<file path="config.mk">
export PLATFORM = asap7
export DESIGN_NAME = sm_seq_multiplier
export DESIGN_NICKNAME = d
export VERILOG_FILES = /design/src/rtl/sm_seq_multiplier.sv
export SDC_FILE = /design/constraint.sdc
export NUM_CORES = 1
export LEC_CHECK = 0
export ABC_AREA = 1
export BUFFER_PORTS_ARGS = -buffer_cell BUFx2_ASAP7_75t_R
export CORE_MARGIN = 1
export CORE_UTILIZATION = 61
export CORNER = TC
export CTS_BUF_LIST = BUFx4_ASAP7_75t_R BUFx8_ASAP7_75t_R
export DETAILED_ROUTE_END_ITERATION = 6
export GPL_TIMING_DRIVEN = 0
export HOLD_SLACK_MARGIN = 3.0
export PLACE_DENSITY = 0.84
export SYNTH_ARGS = -nofsm -noshare
export SYNTH_HDL_FRONTEND = slang
export SYNTH_SLANG_ARGS = --single-unit
</file>
<file path="constraint.sdc">
# times in ps, capacitances in fF
create_clock -name clk_i -period 440 [get_ports clk_i]
set_clock_uncertainty 20 [all_clocks]
set_input_delay 22 -clock clk_i [delete_from_list [all_inputs] [get_ports clk_i]]
set_output_delay 22 -clock clk_i [all_outputs]
set_load 0.5 [all_outputs]
</file>
<file path="src/rtl/sm_seq_multiplier.sv">
// Sequential sign-magnitude multiplier, shift-add datapath, one magnitude bit per clock.
// Latency: done_o pulses in the cycle after edge E0+(WIDTH-1), where E0 samples start_i.
// No backpressure: start_i is only sampled in IDLE; requests in RUN/DONE are dropped.
module sm_seq_multiplier #(
  parameter int WIDTH = 5
) (
  input  logic               clk_i,
  input  logic               rst_ni,
  input  logic               start_i,
  input  logic [WIDTH-1:0]   number1_i,
  input  logic [WIDTH-1:0]   number2_i,
  output logic               busy_o,
  output logic               done_o,
  output logic [2*WIDTH-2:0] mult_o
);

  localparam int MW = WIDTH - 1;        // magnitude width
  localparam int AW = 2 * WIDTH - 2;    // accumulator width
  localparam int CW = $clog2(WIDTH);    // counter width, holds 0..WIDTH-1
  localparam logic [CW-1:0] CNT_LAST = CW'(WIDTH - 2);
  localparam logic [CW-1:0] CNT_ONE  = CW'(1);

  typedef enum logic [1:0] {IDLE, RUN, DONE} state_e;

  state_e        state_q, state_d;
  logic [AW-1:0] mcand_q, mcand_d;     // multiplicand, pre-shifted by the counter
  logic [MW-1:0] mplier_q, mplier_d;   // multiplier, LSB is the bit under test
  logic          sign_q, sign_d;
  logic [AW-1:0] acc_q, acc_d;
  logic [CW-1:0] cnt_q, cnt_d;
  logic [AW:0]   mult_q, mult_d;

  logic          last_bit;
  logic [AW-1:0] acc_sum;

  assign last_bit = (cnt_q == CNT_LAST);
  assign acc_sum  = acc_q + (mplier_q[0] ? mcand_q : '0);

  // State register
  always_ff @(posedge clk_i or negedge rst_ni) begin
    if (!rst_ni) state_q <= IDLE;
    else         state_q <= state_d;
  end

  // Next-state logic: DONE always falls back to IDLE so a held start_i costs one idle cycle
  always_comb begin
    state_d = state_q;
    case (state_q)
      IDLE:    if (start_i) state_d = RUN;
      RUN:     if (last_bit) state_d = DONE;
      DONE:    state_d = IDLE;
      default: state_d = IDLE;
    endcase
  end

  // Outputs are decodes of registered state/result only
  always_comb begin
    busy_o = (state_q != IDLE);
    done_o = (state_q == DONE);
    mult_o = mult_q;
  end

  // Datapath next-state: capture in IDLE, shift-add in RUN, publish result on the last RUN edge
  always_comb begin
    mcand_d  = mcand_q;
    mplier_d = mplier_q;
    sign_d   = sign_q;
    acc_d    = acc_q;
    cnt_d    = cnt_q;
    mult_d   = mult_q;
    case (state_q)
      IDLE: begin
        if (start_i) begin
          mcand_d  = {{MW{1'b0}}, number1_i[MW-1:0]};
          mplier_d = number2_i[MW-1:0];
          sign_d   = number1_i[WIDTH-1] ^ number2_i[WIDTH-1];
          acc_d    = '0;
          cnt_d    = '0;
        end
      end
      RUN: begin
        acc_d    = acc_sum;
        mcand_d  = mcand_q << 1;
        mplier_d = mplier_q >> 1;
        cnt_d    = cnt_q + CNT_ONE;
        // A zero magnitude always reports a positive sign
        if (last_bit) mult_d = {sign_q & (|acc_sum), acc_sum};
      end
      default: ;
    endcase
  end

  // Datapath registers; reset clears the held result so an aborted run leaves zero
  always_ff @(posedge clk_i or negedge rst_ni) begin
    if (!rst_ni) begin
      mcand_q  <= '0;
      mplier_q <= '0;
      sign_q   <= 1'b0;
      acc_q    <= '0;
      cnt_q    <= '0;
      mult_q   <= '0;
    end else begin
      mcand_q  <= mcand_d;
      mplier_q <= mplier_d;
      sign_q   <= sign_d;
      acc_q    <= acc_d;
      cnt_q    <= cnt_d;
      mult_q   <= mult_d;
    end
  end

endmodule
</file>
==> metrics.yaml, run 1 <==
status:
  outcome: "complete, no violations"
synth:
  synth-seq-area-share_pct: 42.6
  syn-instance-count: 234
  syn_avg_cell_area_um2: 0.133
  ys_ff_latch: 35
  synth_warnings: 1
  yosys.cell_types.count: 27
  syn_area_um2: 31.2
cts:
  post-cts-setup-buffers: 0
  cts_tree: "built"
  clkLatencyLatePin_ps: 56
  htreeDepth: 2
  path_clk_slew_ps: 22
  numCtsBuffers: 5
  cts_buffer_depth: 2
  cts_num_sinks: 35
  cts_root_buffer: "BUFx4"
worst_setup_path:
  cp_data_required_time_ps: 457
  critPathMostFrequentCell: "OAI21x1"
  critPathCaptureType: "flip-flop"
  path_delay_family: "simple AND/OR/NAND/NOR gates"
  worstPathArrival_ps: 391
  crit_chain: "BUFx6f, BUFx12f, NOR2x1, NAND2x2, FAx1, INVx1, NAND2x1, AOI21x1, OAI21x1, NOR2x1, OAI21x1, OAI21x1, NAND2x1"
  cpMaxStageDelayCell: "FAx1"
  critPathLaunchType: "flip-flop"
  path_class: "reg -> reg"
  crit_fanout: 10
  cpPeakStageDelay_ps: 67
  crit_buf_inv: 3
sta:
  setup_tns_ps: 0
  whs_ps: 12.2
  rsz0062_at_grt: "false"
  fmaxAchievable_mhz: 2670
  finalCritPeriodShare_pct: 85.0
  tightest_slew_ps: 158
  drv_slew: 0
  max_slew_margin_pct: 50.5
  fin_crit_ps: 374
  hold_violations: 0
  finalSetupViolations: 0
power_and_ir_drop:
  leakagePower_nw: 24.5
  power_density_mw_per_mm2: 16300
  ir_worst_vdd_uv: 3550
detailed_routing:
  wl_per_cell_um: 1.60
  viasPerCell: 6.13
  vias: 2300
  drt_iter0_drc: 31
  first_pass_iters: 2
  wl_m4_um: 67
  wl_m3_um: 314
  drc_errors: 0
  ant_nets: 0
  routed_wl_um: 599
  m2Wirelength_um: 194
cells_and_area:
  fin_nets: 336
  final_common_cell: "BUFx2"
  final_area_um2: 38.6
  diodes: 0
  stdcell_count: 375
  layout_common_cells: "BUFx2 (54), INVx1 (48), DFFASRHQNx1 (35), TIEHIx1 (35), NOR2x1 (30)"
  drive_gt1_share_pct: 26.0
  area_growth_pct: 23.7
global_routing:
  first_global_vias: 2197
  grt_pass1_wl_um: 994
  track_usage_pct: 9.27
  grt_max_degree: 36
  grt-ovfl-total: 0
floorplanning:
  die_y_um: 9.15
  initial_core_util_pct: 62.8
  rows: 26
  ioPinCount: 24
  core_um2: 49.7
  die_area_um2: 83.7
  die_w_um: 9.15
placement:
  routabilityCongestion: 0.519
  dp.cells: 343
  port_buffers: 23
  hpwlAfterDp_um: 419
  place_area_um2: 35.9
flow_run:
  drv_cap: 0
min_path:
  hold_class: "in -> async"
## sequential cells by signal, indices dropped and copies added (netlist names)
name / cells
acc_q: 8
mult_o: 9
state_q: 2
mplier_q: 4
mcand_q: 8
cnt_q: 3
sign_q: 1
## cells by family after synthesis
family          count (synthesis)  share of synthesized area [%]
compound gates                 71                           24.3
xor+xnor                        6                           3.13
fa+ha+maj                       2                           1.08
buf+inv                        58                           9.87
flops                          35                           42.6
other cells                     1                          0.140
simple gates                   61                           18.9
## where the power goes
part / total [mW] / internal (mW) / switching [mW]
registers: 0.182 / 0.149 / 0.0324
logic: 0.379 / 0.163 / 0.216
clock network: 0.0699 / 0.0396 / 0.0303
## synth_stat cells
master	count	area, µm²
FAx1	1	0.204
AND2x2	3	0.262
AND3x1	3	0.262
DFFASRHQNx1	35	13.3
OAI21x1	10	1.17
AO22x1	2	0.262
NAND2x1	15	1.31
XOR2x2	5	0.802
AOI21x1	11	1.28
NOR3x1	4	0.642
TIEHIx1	1	0.0437
OR2x2	2	0.175
BUFx2	7	0.510
AO21x1	29	2.54
BUFx12f	1	0.262
INVx2	1	0.0583
AOI211x1	1	0.175
NAND2x2	2	0.292
XNOR2x1	1	0.175
NAND3x1	2	0.321
MAJx2	1	0.131
OAI22x1	5	0.729
OA21x2	6	0.612
BUFx6f	1	0.146
NOR2x1	30	2.62
AO32x1	7	0.816
INVx1	48	2.10
## routing by layer
metal  part of all wire, %  track usage (%)  up-vias
M5                     3.7             3.35        0
M7                       0                0        -
M4                      11             3.07       24
M1                       -                -      882
M3                      52             19.7      152
M2                      32             18.9     1242
M6                       0                0        0
## worst paths after layout
kind,startpoint,end,slack [ps],cells after the start
setup / recovery,mplier_q[0],mult_o[8],66,13
hold / removal,rst_ni,mult_o[7],12,4
setup reg to reg,mplier_q[0],mult_o[8],66,13
hold reg to reg,mcand_q[7],mcand_q[7],38,1
max in group asynchronous,rst_ni,acc_q[5],347,4
min in group clk_i,number2_i[2],mplier_q[2],16,5
## worst register-to-register path, stage by stage (launching register included)
cell	delay, ps
DFFASRHQNx1	60
BUFx6f	25
BUFx12f	23
NOR2x1	20
NAND2x2	21
FAx1	67
INVx1	21
NAND2x1	19
AOI21x1	13
OAI21x1	12
NOR2x1	17
OAI21x1	12
OAI21x1	13
NAND2x1	13
## metrics by stage
| step | worst slack, ps | utilization, % | total power [mW] |
|---|---|---|---|
| floorplan | 97.7 | - | 0.496 |
| finish | 66.0 | 77.7 | 0.630 |
| global route | 46.5 | 77.7 | 0.652 |
| global placement | 64.3 | 72.2 | 0.545 |
| CTS | 63.0 | 77.7 | 0.625 |
| detailed placement | 65.6 | 72.2 | 0.550 |
## repair_timing
| action | 4_1_cts | 5_1_grt |
|---|---|---|
| hold buffers | 24 | 0 |
| endpoints found under the hold margin | 44 | 0 |
| gates resized for setup | 0 | 0 |
## final cells by class
cell class | count | area [µm²]
buffer | 9 | 0.919
sequential | 35 | 13.3
tap | 52 | 1.52
fill | 245 | 11.1
inverter | 49 | 2.16
tie | 35 | 1.53
multi-input combinational | 140 | 14.8
clock buffer | 8 | 0.962
timing repair buffer | 47 | 3.43
(Power assumes the default switching activity.)
==> run 2: changes to the inputs <==
--- a/config.mk
+++ b/config.mk
@@ -14,6 +14,7 @@
 export DETAILED_ROUTE_END_ITERATION = 6
 export GPL_TIMING_DRIVEN = 0
 export HOLD_SLACK_MARGIN = 3.0
+export MAX_ROUTING_LAYER = M5
 export PLACE_DENSITY = 0.84
 export SYNTH_ARGS = -nofsm -noshare
 export SYNTH_HDL_FRONTEND = slang
==> metrics.yaml, run 2 (synthesis results as in run 1) <==
status:
  outcome: "complete, no violations"
worst_setup_path:
  cpMaxStageDelayCell: "FAx1"
  crit_buf_inv: 3
  rr_worst_depth: 13
  r2r-start: "mplier_q[0]"
  critPathCaptureType: "flip-flop"
  cp_data_required_time_ps: 457
  path_depth: 13
  r2r_end: "mult_o[8]"
  critPathMostFrequentCell: "OAI21x1"
  crit_chain: "BUFx6f, BUFx12f, NOR2x1, NAND2x2, FAx1, INVx1, NAND2x1, AOI21x1, OAI21x1, NOR2x1, OAI21x1, OAI21x1, NAND2x1"
  path_class: "reg -> reg"
  path_delay_family: "simple AND/OR/NAND/NOR gates"
  cpPeakStageDelay_ps: 68
  worstPathArrival_ps: 391
  crit_fanout: 10
  rrSetupSlack_ps: 66
  critPathLaunchType: "flip-flop"
cells_and_area:
  area_growth_pct: 23.7
  largest_reg_flops: 9
  fin_nets: 336
  drive_gt1_share_pct: 26.0
  layout_common_cells: "BUFx2 (54), INVx1 (48), DFFASRHQNx1 (35), TIEHIx1 (35), NOR2x1 (30)"
  final_common_cell: "BUFx2"
  diodes: 0
detailed_routing:
  wl_m4_um: 66
  m2Wirelength_um: 197
  wl_per_cell_um: 1.60
  vias: 2287
  top_layer: "M5"
  drt_iter0_drc: 26
  viasPerCell: 6.10
  wl_m3_um: 316
  first_pass_iters: 2
  ant_nets: 0
  routed_wl_um: 599
  drc_errors: 0
cts:
  htreeDepth: 2
  cts_root_buffer: "BUFx4"
  numCtsBuffers: 5
  clkLatencyLatePin_ps: 55
  ctsResizeCount: 0
  cts_tree: "built"
  cts_buffer_depth: 2
  cts_num_sinks: 35
  path_clk_slew_ps: 22
global_routing:
  grt-ovfl-total: 0
  first_global_vias: 2192
  grt_max_degree: 36
  track_usage_pct: 12.0
  grt_pass1_wl_um: 997
floorplanning:
  rows: 26
  die_area_um2: 83.7
  initial_core_util_pct: 62.8
  die_y_um: 9.15
  ioPinCount: 24
  core_um2: 49.7
  die_w_um: 9.15
power_and_ir_drop:
  leakagePower_nw: 24.5
  power_density_mw_per_mm2: 16300
  ir_worst_vdd_uv: 3530
min_path:
  hold_class: "in -> async"
placement:
  hpwlAfterDp_um: 419
  port_buffers: 23
  routabilityCongestion: 0.556
sta:
  fmaxAchievable_mhz: 2670
  fin_crit_ps: 374
  max_slew_margin_pct: 51.9
  finalCritPeriodShare_pct: 85.1
  whs_ps: 13.8
  hold_violations: 0
  drv_slew: 0
  setup_tns_ps: 0
  finalSetupViolations: 0
  rsz0062_at_grt: "false"
  tightest_slew_ps: 154
flow_run:
  drv_cap: 0
## run 2: metal layers
layer	global-route usage, %	up-vias
M6	-	0
M4	2.68	21
M1	-	882
M3	19.9	148
M5	3.00	0
M7	-	-
M2	19.3	1236
## run 2: power breakdown
part / leakage (nW) / switching [mW] / internal [mW]
registers: 5.85 / 0.0325 / 0.149
clock network: 1.19 / 0.0301 / 0.0396
logic: 17.5 / 0.216 / 0.163
## run 2: final cells by class
cell class | instances | area (µm²)
flip-flops and latches | 35 | 13.3
well taps | 52 | 1.52
fillers | 245 | 11.1
clock buffers | 8 | 0.962
repair buffers | 47 | 3.43
inverters | 49 | 2.16
multi-input cells | 140 | 14.8
plain buffers | 9 | 0.919
tie cells | 35 | 1.53
## run 2: timing repair
item                      in CTS  in global routing
hold buffers                  24                  0
hold endpoints to repair      44                  0
setup buffers                  0                  0
## run 2: metrics by stage
step | util (%) | cell area (µm²) | setup WS (ps) | std cells | total power [mW]
global route | 77.7 | 38.6 | 46.5 | 375 | 0.652
global placement | 72.2 | 35.9 | 64.2 | 343 | 0.545
finish | 77.7 | 38.6 | 65.7 | 375 | 0.630
CTS | 77.7 | 38.6 | 62.9 | 375 | 0.625
floorplan | - | 32.7 | 97.7 | 268 | 0.496
detailed placement | 72.2 | 35.9 | 65.5 | 343 | 0.550
## run 2: worst reg2reg max path: cells and delay by family (launching register included)
family	cells	stage delay (ps)
flops	1	60
simple gates	5	90
compound gates	4	50
buf+inv	3	69
fa+ha+maj	1	68
## run 2: worst max-delay path by stage
stage	start	to	slack, ps
3_3_place_gp	mplier_q[0]	mult_o[8]	64
3_5_place_dp	mplier_q[0]	mult_o[8]	66
5_1_grt	mplier_q[0]	mult_o[8]	46
4_1_cts	mplier_q[0]	mult_o[8]	63
6_report	mplier_q[0]	mult_o[8]	66
2_1_floorplan	mplier_q[0]	mult_o[8]	98
